### src/rtl/softmax_reduce.sv
// softmax_reduce
// Pops VEC_LEN signed elements from the softmax input FIFO after a start
// pulse, tracks the vector maximum and sum, and offers both downstream on a
// valid/ready handshake.
//
// Optional feature macro: SOFTMAX_REDUCE_SAT_EN
//   defined   -> every accumulate saturates to the signed SW-bit range
//   undefined -> the sum wraps modulo 2^SW
//
// Ports
//   clk         clock
//   rst         synchronous active-high reset
//   start       begin a vector (only honoured in IDLE)
//   busy        high while fetching or holding a result
//   fifo_rd_en  combinational FIFO read request
//   fifo_empty  FIFO empty flag
//   fifo_data   FIFO registered data_out (valid the cycle after a read)
//   out_valid   result valid
//   out_ready   downstream accepts the result
//   out_max     signed vector maximum
//   out_sum     signed vector sum
//
// state | meaning
// IDLE  | waiting for start; counters and first-element flag cleared
// FETCH | issuing reads and capturing returned elements
// DONE  | result presented until out_ready
module softmax_reduce #(
    parameter int DW      = 16,
    parameter int VEC_LEN = 8,
    parameter int SW      = 20
) (
    input  logic          clk,
    input  logic          rst,
    input  logic          start,
    output logic          busy,
    output logic          fifo_rd_en,
    input  logic          fifo_empty,
    input  logic [DW-1:0] fifo_data,
    output logic          out_valid,
    input  logic          out_ready,
    output logic [DW-1:0] out_max,
    output logic [SW-1:0] out_sum
);

    localparam int CW = $clog2(VEC_LEN + 1);
    localparam logic [CW-1:0] LEN  = CW'(VEC_LEN);
    localparam logic [CW-1:0] LAST = CW'(VEC_LEN - 1);

    typedef enum logic [1:0] {
        IDLE  = 2'd0,
        FETCH = 2'd1,
        DONE  = 2'd2
    } state_t;

    state_t        state, state_nxt;
    logic [CW-1:0] issued, received;
    logic          pending;
    logic          have_first;
    logic [DW-1:0] max_q;
    logic [SW-1:0] sum_q;
    logic [SW-1:0] data_ext;
    logic [SW-1:0] sum_acc;

    assign data_ext = SW'($signed(fifo_data));

`ifdef SOFTMAX_REDUCE_SAT_EN
    // One guard bit detects overflow; clamp toward the sign of the true result.
    logic [SW:0] sum_wide;
    assign sum_wide = {sum_q[SW-1], sum_q} + {data_ext[SW-1], data_ext};
    always_comb begin
        sum_acc = sum_wide[SW-1:0];
        if (sum_wide[SW] != sum_wide[SW-1]) begin
            sum_acc = sum_wide[SW] ? {1'b1, {(SW-1){1'b0}}} : {1'b0, {(SW-1){1'b1}}};
        end
    end
`else
    assign sum_acc = sum_q + data_ext;
`endif

    always_comb begin
        state_nxt  = state;
        busy       = 1'b0;
        fifo_rd_en = 1'b0;
        out_valid  = 1'b0;
        case (state)
            IDLE: begin
                if (start) state_nxt = FETCH;
            end
            FETCH: begin
                busy       = 1'b1;
                fifo_rd_en = !rst && (issued < LEN) && !fifo_empty;
                // Leave on the edge that captures the final element.
                if (pending && (received == LAST)) state_nxt = DONE;
            end
            DONE: begin
                busy      = 1'b1;
                out_valid = 1'b1;
                if (out_ready) state_nxt = IDLE;
            end
            default: state_nxt = IDLE;
        endcase
    end

    always_ff @(posedge clk) begin
        if (rst) begin
            state      <= IDLE;
            issued     <= '0;
            received   <= '0;
            pending    <= 1'b0;
            have_first <= 1'b0;
            max_q      <= '0;
            sum_q      <= '0;
        end else begin
            state <= state_nxt;
            case (state)
                IDLE: begin
                    issued     <= '0;
                    received   <= '0;
                    pending    <= 1'b0;
                    have_first <= 1'b0;
                end
                FETCH: begin
                    if (fifo_rd_en) issued <= issued + 1'b1;
                    pending <= fifo_rd_en;
                    if (pending) begin
                        received   <= received + 1'b1;
                        have_first <= 1'b1;
                        if (!have_first) begin
                            max_q <= fifo_data;
                            sum_q <= data_ext;
                        end else begin
                            if ($signed(fifo_data) > $signed(max_q)) max_q <= fifo_data;
                            sum_q <= sum_acc;
                        end
                    end
                end
                default: begin
                    pending <= 1'b0;
                end
            endcase
        end
    end

    assign out_max = max_q;
    assign out_sum = sum_q;

endmodule

### config.mk
export PLATFORM = ihp-sg13g2
export DESIGN_NAME = softmax_reduce
export DESIGN_NICKNAME = d
export VERILOG_FILES = /design/src/rtl/softmax_reduce.sv
export SDC_FILE = /design/constraint.sdc
export NUM_CORES = 1
export LEC_CHECK = 0
export BUFFER_PORTS_ARGS = -buffer_cell sg13g2_buf_1
export CORE_ASPECT_RATIO = 2
export CORE_MARGIN = 20
export CORE_UTILIZATION = 31
export DETAILED_ROUTE_END_ITERATION = 12
export GPL_ROUTABILITY_DRIVEN = 0
export GPL_TIMING_DRIVEN = 0
export PLACE_DENSITY = 0.48
export REMOVE_ABC_BUFFERS = 1
export SYNTH_ARGS = -nofsm -noshare
export SYNTH_HDL_FRONTEND = slang
export SYNTH_SLANG_ARGS = --single-unit
### constraint.sdc
create_clock -name clk -period 2.1 [get_ports clk]
set_input_delay 0.42 -clock clk [delete_from_list [all_inputs] [get_ports clk]]
set_output_delay 0.42 -clock clk [all_outputs]
set_load 0.005 [all_outputs]
## Yosys cells after proc, flatten, opt, wreduce, memory -nomap -nowiden

Index checks and enable logic that the tools add are counted.

| storage, ports and cells | value |
|---|---|
| word-level logic and storage cells | 52 |
| bits of input ports | 21 |
| flip-flop bits (word level) | 48 |
| output and inout bits | 39 |

| cells by class | value |
|---|---|
| reduce and logical (&&, ||, !) cells | 14 |
| bitwise operators | 1 |
| equality and inequality tests | 9 |
| multiplexer cells | 16 |
| add/subtract/negate cells | 3 |
| $lt $le $gt $ge | 2 |

Operator list:

| operator | number |
|---|---|
| 16-bit 2-to-1 mux | 2 |
| 20-bit adder | 1 |
| 20-bit 2-to-1 mux | 1 |
| 16-bit greater-than comparator | 1 |
| 4-bit case mux with 2 select lines | 2 |
| 2-bit != test (second input constant) | 5 |
| 4-bit by 1-bit adder with 4-bit output (second input constant) | 2 |
| 4-bit 2-to-1 mux | 2 |
| 2-bit 2-to-1 mux | 3 |
| 2-bit case mux with 3 select lines | 1 |
| 2-bit AND reduction | 3 |
| 3-bit AND reduction | 2 |
| 4-bit by 3-bit == test with 1-bit output (second input constant) | 1 |
| 4-bit < comparator (second input constant) | 1 |
| 1-bit 2-to-1 mux | 4 |
| 2-bit OR reduction | 2 |
| 1-bit logical AND | 3 |
| 2-bit by 1-bit == test with 1-bit output (second input constant) | 1 |
| 2-bit == test (second input constant) | 1 |
| 1-bit zero test | 2 |
| 2-bit zero test | 1 |
| 2-bit by 1-bit != test with 1-bit output (second input constant) | 1 |
| 1-bit case mux with 2 select lines | 1 |
| 2-bit nonzero test | 1 |
| 1-bit NOT | 1 |

## Logic depth before layout (Yosys ltp)

Gate-level depths: netlist (run 1).

| depth | value |
|---|---|
| word-level depth | 6 |
| depth in mapped cells | 13 |

## Least setup slack after synthesis (run 1)

Ideal clock, no wire load.

| timing path | value |
|---|---|
| kind | in2reg |
| from | in fifo_data[4] |
| to | reg sum_q[17], in the netlist out_sum[17] |
| library setup time | 136 ps |
| arrival | 1,786 ps |
| path slack | 178 ps |
| stages | 11 |
| cell sequence | buf_1 -> or2_1 -> and4_1 -> a221oi_1 -> buf_2 -> o21ai_1 -> a221oi_1 -> nand2b_2 -> a21oi_2 -> a221oi_1 -> a221oi_1 |

| on the way | value |
|---|---|
| cells in the longest elaborated chain, start to end | 2 |

RTL lines:

| item | RTL line | text |
|---|---|---|
| start: declaration | 38 | `input logic [DW-1:0] fifo_data,` |
| 20-bit adder | 77 | `assign sum_acc = sum_q + data_ext;` |
| 20-bit 2-to-1 mux | 128 | `if (!have_first) begin` |
| end signal: assignment | 130 | `sum_q <= data_ext;` |
| end signal: assignment | 133 | `sum_q <= sum_acc;` |
| end: declaration | 60 | `logic [SW-1:0] sum_q;` |

No other way between the ends.
A chain may end at the register's enable or synchronous reset.

## Worst setup path after layout (run 1)

| timing path | value |
|---|---|
| from | in fifo_data[1] |
| to | reg sum_q[8], in the netlist out_sum[8] |

The elaborated chain is that of the path after synthesis.

==> results.tsv, run 1 <==
stage	metric	value	unit
placement	dp_hpwl	14.09	mm
floorplan	design.die.area	0.03692	mm2
global_route	grt_pass1_wl	27.45	mm
floorplan	coreArea	0.02195	mm2
route	num_vias	4176	
finish	syn_to_final_growth	19.87	%
timing	period_share	95.48	%
clock_network	htreeDepth	3	
route	antenna_left	0	
power	clock_power_share	28.0	%
clock_network	clk_path_buf_depth	2	
finish	antenna_cells	0	
finish	final_nets	712	
route	routed_wl	17.74	mm
timing	drv_fanout	0	
power	power.total	2.046	mW
route	wl_per_cell	25.74	um
global_route	grt_pass1_vias	3979	
power	p_comb_share	10.2	%
logic_synthesis	netlist_area	0.006996	mm2
timing	rsz0062_at_grt	no	
floorplan	tapCellCount	0	
route	routed-wl-metal3	7.188	mm
global_route	antenna_found_initial	0	
finish	stdcell_count	689	
route	firstDrtPassIters	4	
power	peakVddDrop	0.008761	V
placement	portBuffers	59	
power	pwr-share-seq	61.8	%
finish	drive_above_1_share	6.096	%
timing	hold_ws	277.8	ps
setup_path	critical_path.startpoint_type	primary input	
floorplan	io_pins	60	
route	drt-initial-drc-count	296	
logic_synthesis	synth_top_area_cell	dfrbpq_1	
setup_path	cp.required	2160	ps
logic_synthesis	synth_flop_cell	dfrbpq_1	
timing	relSlewSlack	87.65	%
clock_network	clock_latency	180	ps
timing	slew_viol_final	0	
timing	hold_violations	0	
route	drc	0	
timing	finClkSkew	4.929	ps
timing	fmax	0.4987	GHz
logic_synthesis	yosysUniqueCellTypes	32	
setup_path	endpoint_kind	flip-flop	
global_route	grt_max_degree	9	
global_route	grt_usage	6.621	%
route	wl_metal2	9.798	mm
hold_path	worstHoldPathType	flip-flop to flip-flop	
clock_network	cts_tree	built	
logic_synthesis	synth_common_cells	62 x nor2_1, 54 x nand2_1, 54 x o21ai_1, 48 x dfrbpq_1, 34 x buf_1	
placement	dp.cells	647	
timing	setup_violations	0	
floorplan	die_w	146.2	um
job	drv_cap	0	
timing	min_period	2005	ps
clock_network	root_buffer	buf_8	
route	routed.top_layer	Metal4	
power	p_leak	863.2	nW
route	wl_metal4	749	um
power	p_int	1.655	mW
logic_synthesis	ys_warn_count	1	
power	power_switching	0.3905	mW
clock_network	cts.sinks	48	
clock_network	cts_buffers	9	
timing	worstMarginPinSlew	309.6	ps
logic_synthesis	ys_ff_latch	48	
logic_synthesis	synth.area.top_cells	dfrbpq_1 34%, o21ai_1 7.0%, mux2_1 6.7%, nor2_1 6.4%, nand2_1 5.6%	
logic_synthesis	syn_inst	539	
global_route	overflow	0	
floorplan	fp.dieH	252.5	um
setup_path	path_max_fanout	5	
route	vias_per_cell	6.061	
logic_synthesis	ys_seq_area_share	33.61	%
setup_path	cp_data_arrival_time	2060	ps
logic_synthesis	post-synth-top-count-cell	nor2_1	
clock_network	holdBufCountCts	0	
clock_network	cts.clk_slew.worst_paths	30	ps
logic_synthesis	syn_area_per_cell	12.98	um2
floorplan	rows	55	
outcome	status	complete, no violations	
power	p_sw_share	19.08	%
setup_path	critPathKind	primary input to flip-flop	
power	powerDensity	244.0	mW/mm2
logic_synthesis	netlist.area_leader.share	33.61	%
floorplan	start_util	31.87	%
[sequential cells by signal, summed over array words and instances, names as in the netlist]
| register | flops |
|---|---|
| out_sum | 20 |
| state | 2 |
| issued | 4 |
| out_max | 16 |
| pending | 1 |
| have_first | 1 |
| received | 4 |
[cell usage in the layout, fill, tap and decap left out, types with 26 or more instances in the layout]
cell and n:
a21oi_1 32, a22oi_1 26, buf_1 115, dfrbpq_1 48
inv_1 28, mux2_1 26, nand2_1 53, nor2_1 59
o21ai_1 54, tiehi 48
[cell type report]
| cell class | instances | area, um2 |
|---|---|---|
| clock buffer | 9 | 212.3 |
| fill | 1483 | 13570 |
| inverter | 28 | 152.4 |
| multi-input combinational | 419 | 4184 |
| sequential | 48 | 2351 |
| tie | 48 | 348.4 |
| timing repair buffer | 137 | 1138 |
[repair_timing]
item | CTS | global route
endpoints found under the setup margin | 23 | 19
pin swaps | 10 | 21
setup buffers | 14 | 19
gates resized for setup | 8 | 35
[cell families (layout without fill, tap and decap cells)]
kind of cell / Yosys count / in the layout / synth area share, %
XOR/XNOR: 14 / 14 / 2.905
AND/OR/NAND/NOR: 242 / 242 / 29.41
other: 1 / 48 / 0.1037
flip-flops: 48 / 48 / 33.61
multiplexers: 26 / 26 / 6.744
buffers and inverters: 71 / 174 / 7.159
AO/OA/AOI/OAI: 137 / 137 / 20.06
[worst paths after layout]
| kind | start | cells after the start | slack, ps | endpoint |
|---|---|---|---|---|
| max reg2reg | have_first | 13 | 190 | out_sum[2] |
| max | fifo_data[1] | 15 | 90 | out_sum[8] |
| min reg2reg | issued[3] | 1 | 280 | pending |
| min | issued[3] | 1 | 280 | pending |
[layer usage]
metal / GRT usage [%] / vias up
Metal5: 0 / -
Metal1: - / 2159
Metal4: 0 / 0
Metal3: 9.429 / 127
Metal2: 18.05 / 1890
[stage by stage]
step | util [%] | setup TNS, ps | setup WS (ps) | instance area (um2)
after floorplan | - | -890.5 | -111.9 | 6989
after detailed placement | 35.27 | -11000 | -788.4 | 7744
after global routing | 38.20 | 0 | 0.2742 | 8386
after CTS | 36.86 | 0 | 15.13 | 8092
final | 38.20 | 0 | 94.86 | 8386
after global placement | 33.79 | -19800 | -975.5 | 7417
[worst max-delay path: stages]
cell and delay (ps):
buf_8 60, buf_8 70, a22oi_1 100, o21ai_1 130, buf_1 90, buf_1 60, buf_1 60, buf_1 90
a22oi_1 190, nand2_1 110, a21o_1 170, a21oi_1 150, mux2_1 190, a22oi_1 90, o21ai_1 70
[power groups by stage]
stage          Clock (mW)  Combinational, mW  Sequential [mW]
6_report            0.573              0.209             1.26
5_1_grt             0.629              0.235             1.26
4_1_cts             0.594              0.193             1.26
3_5_place_dp            0              0.187             1.28
3_3_place_gp            0              0.169             1.28
2_1_floorplan           0              0.103             1.28
Note: power is estimated with default switching activity, not from simulation.
==> run 2, diff against run 1 <==
==> constraint.sdc (replaced) <==
create_clock -name clk -period 2.1 [get_ports clk]
set_input_delay 0.21 -clock clk [delete_from_list [all_inputs] [get_ports clk]]
set_output_delay 0.21 -clock clk [all_outputs]
set_load 0.005 [all_outputs]
==> results.tsv, run 2 (same netlist as run 1, synthesis figures left out) <==
stage	metric	value	unit
outcome	status	complete, no violations	
job	drv_cap	0	
setup_path	endpoint_kind	flip-flop	
timing	setup_violations	0	
floorplan	io_pins	60	
finish	drive_above_1_share	3.134	%
timing	hold_ws	172.8	ps
power	power_switching	0.3881	mW
power	clock_power_share	28.3	%
route	wl_metal4	774	um
route	vias_per_cell	6.058	
timing	relSlewSlack	88.07	%
route	drc	0	
timing	slew_viol_final	0	
timing	worstMarginPinSlew	299.2	ps
timing	rsz0062_at_grt	no	
power	powerDensity	250.8	mW/mm2
power	p_int	1.640	mW
clock_network	cts.clk_slew.worst_paths	30	ps
route	routed-wl-metal3	7.139	mm
setup_path	cp.required	2150	ps
global_route	grt_pass1_wl	27.30	mm
hold_path	worstHoldPathType	primary input to flip-flop	
finish	final_cell_mix	112 x buf_1, 61 x nor2_1, 54 x o21ai_1, 54 x nand2_1, 48 x tiehi	
power	p_comb_share	9.4	%
global_route	grt_pass1_vias	3968	
route	routed.top_layer	Metal4	
floorplan	fp.dieH	252.5	um
global_route	grt_max_degree	9	
timing	period_share	92.65	%
route	drt-initial-drc-count	247	
global_route	grt_usage	6.586	%
setup_path	path_max_fanout	8	
finish	stdcell_count	670	
global_route	overflow	0	
setup_path	critical_path.startpoint_type	primary input	
route	wl_metal2	9.550	mm
finish	mostFrequentLayoutCell	buf_1	
clock_network	clock_latency	180	ps
timing	fmax	0.5140	GHz
route	routed_wl	17.47	mm
placement	portBuffers	59	
power	p_sw_share	19.13	%
route	num_vias	4059	
finish	post-route-util	36.85	%
floorplan	coreArea	0.02195	mm2
finish	final_nets	693	
clock_network	htreeDepth	3	
floorplan	die_w	146.2	um
floorplan	start_util	31.87	%
route	antenna_left	0	
route	firstDrtPassIters	4	
power	peakVddDrop	0.008713	V
floorplan	design.die.area	0.03692	mm2
clock_network	clk_path_buf_depth	2	
finish	syn_to_final_growth	15.64	%
placement	dp_hpwl	14.09	mm
finish	antenna_cells	0	
placement	dp.cells	647	
finish	largest_reg_flops	20	
clock_network	root_buffer	buf_8	
setup_path	cp_data_arrival_time	1990	ps
clock_network	cts.sinks	48	
route	wl_per_cell	26.07	um
power	pwr-share-seq	62.3	%
power	p_leak	876.7	nW
timing	finClkSkew	4.401	ps
clock_network	holdBufCountCts	0	
setup_path	critPathKind	primary input to flip-flop	
timing	min_period	1946	ps
global_route	antenna_found_initial	0	
timing	hold_violations	0	
timing	drv_fanout	0	
floorplan	rows	55	
clock_network	cts_buffers	9	
floorplan	tapCellCount	0	
clock_network	cts_tree	built	
## run 2: changes by cell type in the layout (fill, tap and decap cells not counted), moves of 2 or more
cell	before	now
buf_1	115	112
nor2_2	3	1
buf_4	3	0
buf_8	15	9
buf_2	13	6
nor2_1	59	61
## run 2: metal layers
| metal | vias up | track usage [%] |
|---|---|---|
| Metal1 | 2119 | - |
| Metal2 | 1838 | 17.83 |
| Metal3 | 102 | 9.476 |
| Metal4 | 0 | 0 |
| Metal5 | - | 0 |
## run 2: timing repair
item | in CTS | in global routing
hold endpoints to repair | 0 | 0
pin swaps | 2 | 4
setup buffers | 6 | 8
setup endpoints to repair | 13 | 14
gates resized for setup | 2 | 7
cloned | 0 | 0
## run 2: stage by stage
step	setup slack [ps]	total power, mW	setup TNS, ps	instance area, um2
3_3_place_gp	-765.5	1.448	-14250	7417
4_1_cts	18.43	2.047	0	8014
5_1_grt	1.169	2.111	0	8090
6_report	154.4	2.029	0	8090
3_5_place_dp	-578.4	1.464	-5590	7744
2_1_floorplan	95.52	1.379	0	6989
## run 2: cell type report
type | instances | area, um2
tie cells | 48 | 348.4
flip-flops and latches | 48 | 2353
inverters | 28 | 152.4
fillers | 1500 | 13860
repair buffers | 118 | 867.3
clock buffers | 9 | 212.3
multi-input cells | 419 | 4157
## run 2: worst max-delay path: stages
cell	delay (ps)
buf_1	80
buf_2	130
a22oi_1	120
o21ai_1	150
a221oi_1	180
buf_2	150
o21ai_1	120
a221oi_1	280
nand2b_2	200
a21oi_2	90
a221oi_1	180
a221oi_1	100
## run 2: path summary, 6_finish.rpt
kind,from,to,slack [ps],cells past startpoint
worst max register to register,out_sum[1],out_sum[16],190,11
worst min-delay path,fifo_empty,pending,170,2
worst max-delay path,fifo_data[1],out_sum[17],150,12
worst min register to register,issued[3],pending,280,1
## run 2: power groups by stage
stage          combinational, mW  sequential [mW]  clock [mW]
2_1_floorplan              0.103             1.28           0
3_3_place_gp               0.169             1.28           0
3_5_place_dp               0.187             1.28           0
4_1_cts                    0.190             1.26       0.594
5_1_grt                    0.217             1.26       0.629
6_report                   0.191             1.26       0.574
==> run 3, diff against run 2 <==
--- a/config.mk
+++ b/config.mk
@@ -6,7 +6,7 @@
 export NUM_CORES = 1
 export LEC_CHECK = 0
 export BUFFER_PORTS_ARGS = -buffer_cell sg13g2_buf_1
-export CORE_ASPECT_RATIO = 2
+export CORE_ASPECT_RATIO = 1.25
 export CORE_MARGIN = 20
 export CORE_UTILIZATION = 31
 export DETAILED_ROUTE_END_ITERATION = 12
==> results.tsv, run 3 (same netlist as run 1, synthesis figures left out) <==
stage	metric	value	unit
global_route	overflow	0	
floorplan	rows	43	
setup_path	critical_path_depth	13	
route	routed.top_layer	Metal5	
setup_path	r2r_cells	9	
finish	mostFrequentLayoutCell	buf_1	
placement	dp_hpwl	13.41	mm
power	powerDensity	250.5	mW/mm2
finish	stdcell_count	668	
route	routed_wl	17.06	mm
hold_path	hold_path_depth	2	
placement	dp.cells	648	
hold_path	worstHoldPathType	primary input to flip-flop	
setup_path	cpMaxStageDelayCell	nor4_2	
route	wl_metal4	376	um
clock_network	cts.sinks	48	
finish	syn_to_final_growth	15.35	%
setup_path	critPathBufInv	4	
finish	antenna_cells	0	
setup_path	cp.required	2160	ps
timing	slew_viol_final	0	
finish	largest_reg_flops	20	
clock_network	htreeDepth	3	
floorplan	tapCellCount	0	
setup_path	path_max_fanout	8	
finish	drive_above_1_share	2.695	%
clock_network	cts_buffers	9	
timing	setup_violations	0	
route	num_vias	4004	
route	routed-wl-metal3	7.800	mm
timing	period_share	90.04	%
timing	fin_tns_setup	0	ps
route	drc	0	
floorplan	die_w	174.4	um
route	drt-initial-drc-count	140	
clock_network	cts_tree	built	
setup_path	crit_family	simple AND/OR/NAND/NOR gates	
setup_path	endpoint_kind	flip-flop	
floorplan	fp.dieH	208.0	um
floorplan	io_pins	60	
power	power.total	2.022	mW
setup_path	cp_slowest_stage_delay	200	ps
global_route	grt_max_degree	9	
power	p_leak	864.0	nW
clock_network	holdBufCountCts	0	
timing	min_period	1891	ps
setup_path	cp_data_arrival_time	1950	ps
setup_path	cp_cell_sequence	buf_1 -> buf_1 -> xor2_1 -> nor4_2 -> and3_1 -> nand4_1 -> nand2_1 -> o21ai_1 -> o21ai_1 -> buf_1 -> buf_2 -> mux2_1 -> and2_1	
route	wl_per_cell	25.54	um
clock_network	root_buffer	buf_8	
finish	final_cell_mix	112 x buf_1, 62 x nor2_1, 54 x o21ai_1, 54 x nand2_1	
floorplan	start_util	32.14	%
placement	pre_cts_ws	-481.4	ps
finish	final_nets	691	
job	drv_cap	0	
clock_network	clock_latency	180	ps
floorplan	design.die.area	0.03626	mm2
clock_network	clk_path_buf_depth	2	
timing	relSlewSlack	88.97	%
global_route	antenna_found_initial	0	
timing	fmax	0.5289	GHz
power	peakVddDrop	0.007254	V
setup_path	critical_path.startpoint_type	primary input	
placement	portBuffers	59	
global_route	grt_pass1_vias	3904	
timing	finClkSkew	3.685	ps
route	antenna_left	0	
route	vias_per_cell	5.994	
route	firstDrtPassIters	4	
clock_network	cts.clk_slew.worst_paths	30	ps
outcome	status	complete, no violations	
route	wl_metal2	8.880	mm
timing	drv_fanout	0	
global_route	grt_pass1_wl	25.89	mm
setup_path	cpMostUsedCell	buf_1	
floorplan	coreArea	0.02177	mm2
setup_path	critPathKind	primary input to flip-flop	
timing	hold_violations	0	
timing	worstMarginPinSlew	276.6	ps
global_route	grt_usage	6.320	%
timing	finalWorstSetupSlack	209.2	ps
[run 3: cell types whose count changed in the layout (fill, tap and decap cells not counted)]
| cell | change |
|---|---|
| nor2b_1 | -1 |
| dfrbpq_2 | -1 |
| buf_2 | -2 |
| nor2b_2 | +1 |
| nor2_2 | -1 |
| dfrbpq_1 | +1 |
| nor2_1 | +1 |
[run 3: final timing paths]
path	startpoint	endpoint	slack, ps
worst min-delay path	fifo_empty	pending	180
worst max register to register	state[0]	out_sum[16]	250
worst max-delay path	fifo_data[14]	out_max[10]	210
worst min register to register	issued[3]	pending	270
[run 3: per-layer routing]
metal   up-vias  track usage, %
Metal5        -               0
Metal4        2               0
Metal3       71           10.24
Metal2     1814           15.73
Metal1     2117               -
[run 3: timing repair]
action                                  in CTS  in global routing
gates cloned                                 0                  0
endpoints found under the setup margin       6                 18
pin swaps                                    2                  4
gates resized for setup                      0                  5
setup buffers                                3                  8
hold endpoints to repair                     0                  0
[run 3: area by class of cell]
| class | count | area (um2) |
|---|---|---|
| fill | 1505 | 13700 |
| multi-input combinational | 419 | 4157 |
| sequential | 48 | 2351 |
| timing repair buffer | 116 | 849.1 |
| tie | 48 | 348.4 |
| clock buffer | 9 | 212.3 |
| inverter | 28 | 152.4 |
[run 3: power by group]
| group | switching [mW] | internal, mW | total (mW) |
|---|---|---|---|
| clock | 0.251 | 0.316 | 0.568 |
| sequential | 0.00998 | 1.25 | 1.26 |
| combinational | 0.120 | 0.0702 | 0.190 |
| total | 0.381 | 1.64 | 2.02 |
[run 3: worst register-to-register path, delay by kind of cell (launching register included)]
family	cells	stage delay, ps
AO/OA/AOI/OAI	2	230
flip-flops	1	210
buffers and inverters	3	580
AND/OR/NAND/NOR	4	700
[run 3: through the flow]
stage	utilization, %	hold WS (ps)	area [um2]
3_3_place_gp	34.08	261.2	7417
6_report	37.08	177.9	8070
3_5_place_dp	35.61	271.9	7751
5_1_grt	37.08	168.1	8070
4_1_cts	36.69	156.4	7987
2_1_floorplan	-	250.5	6989
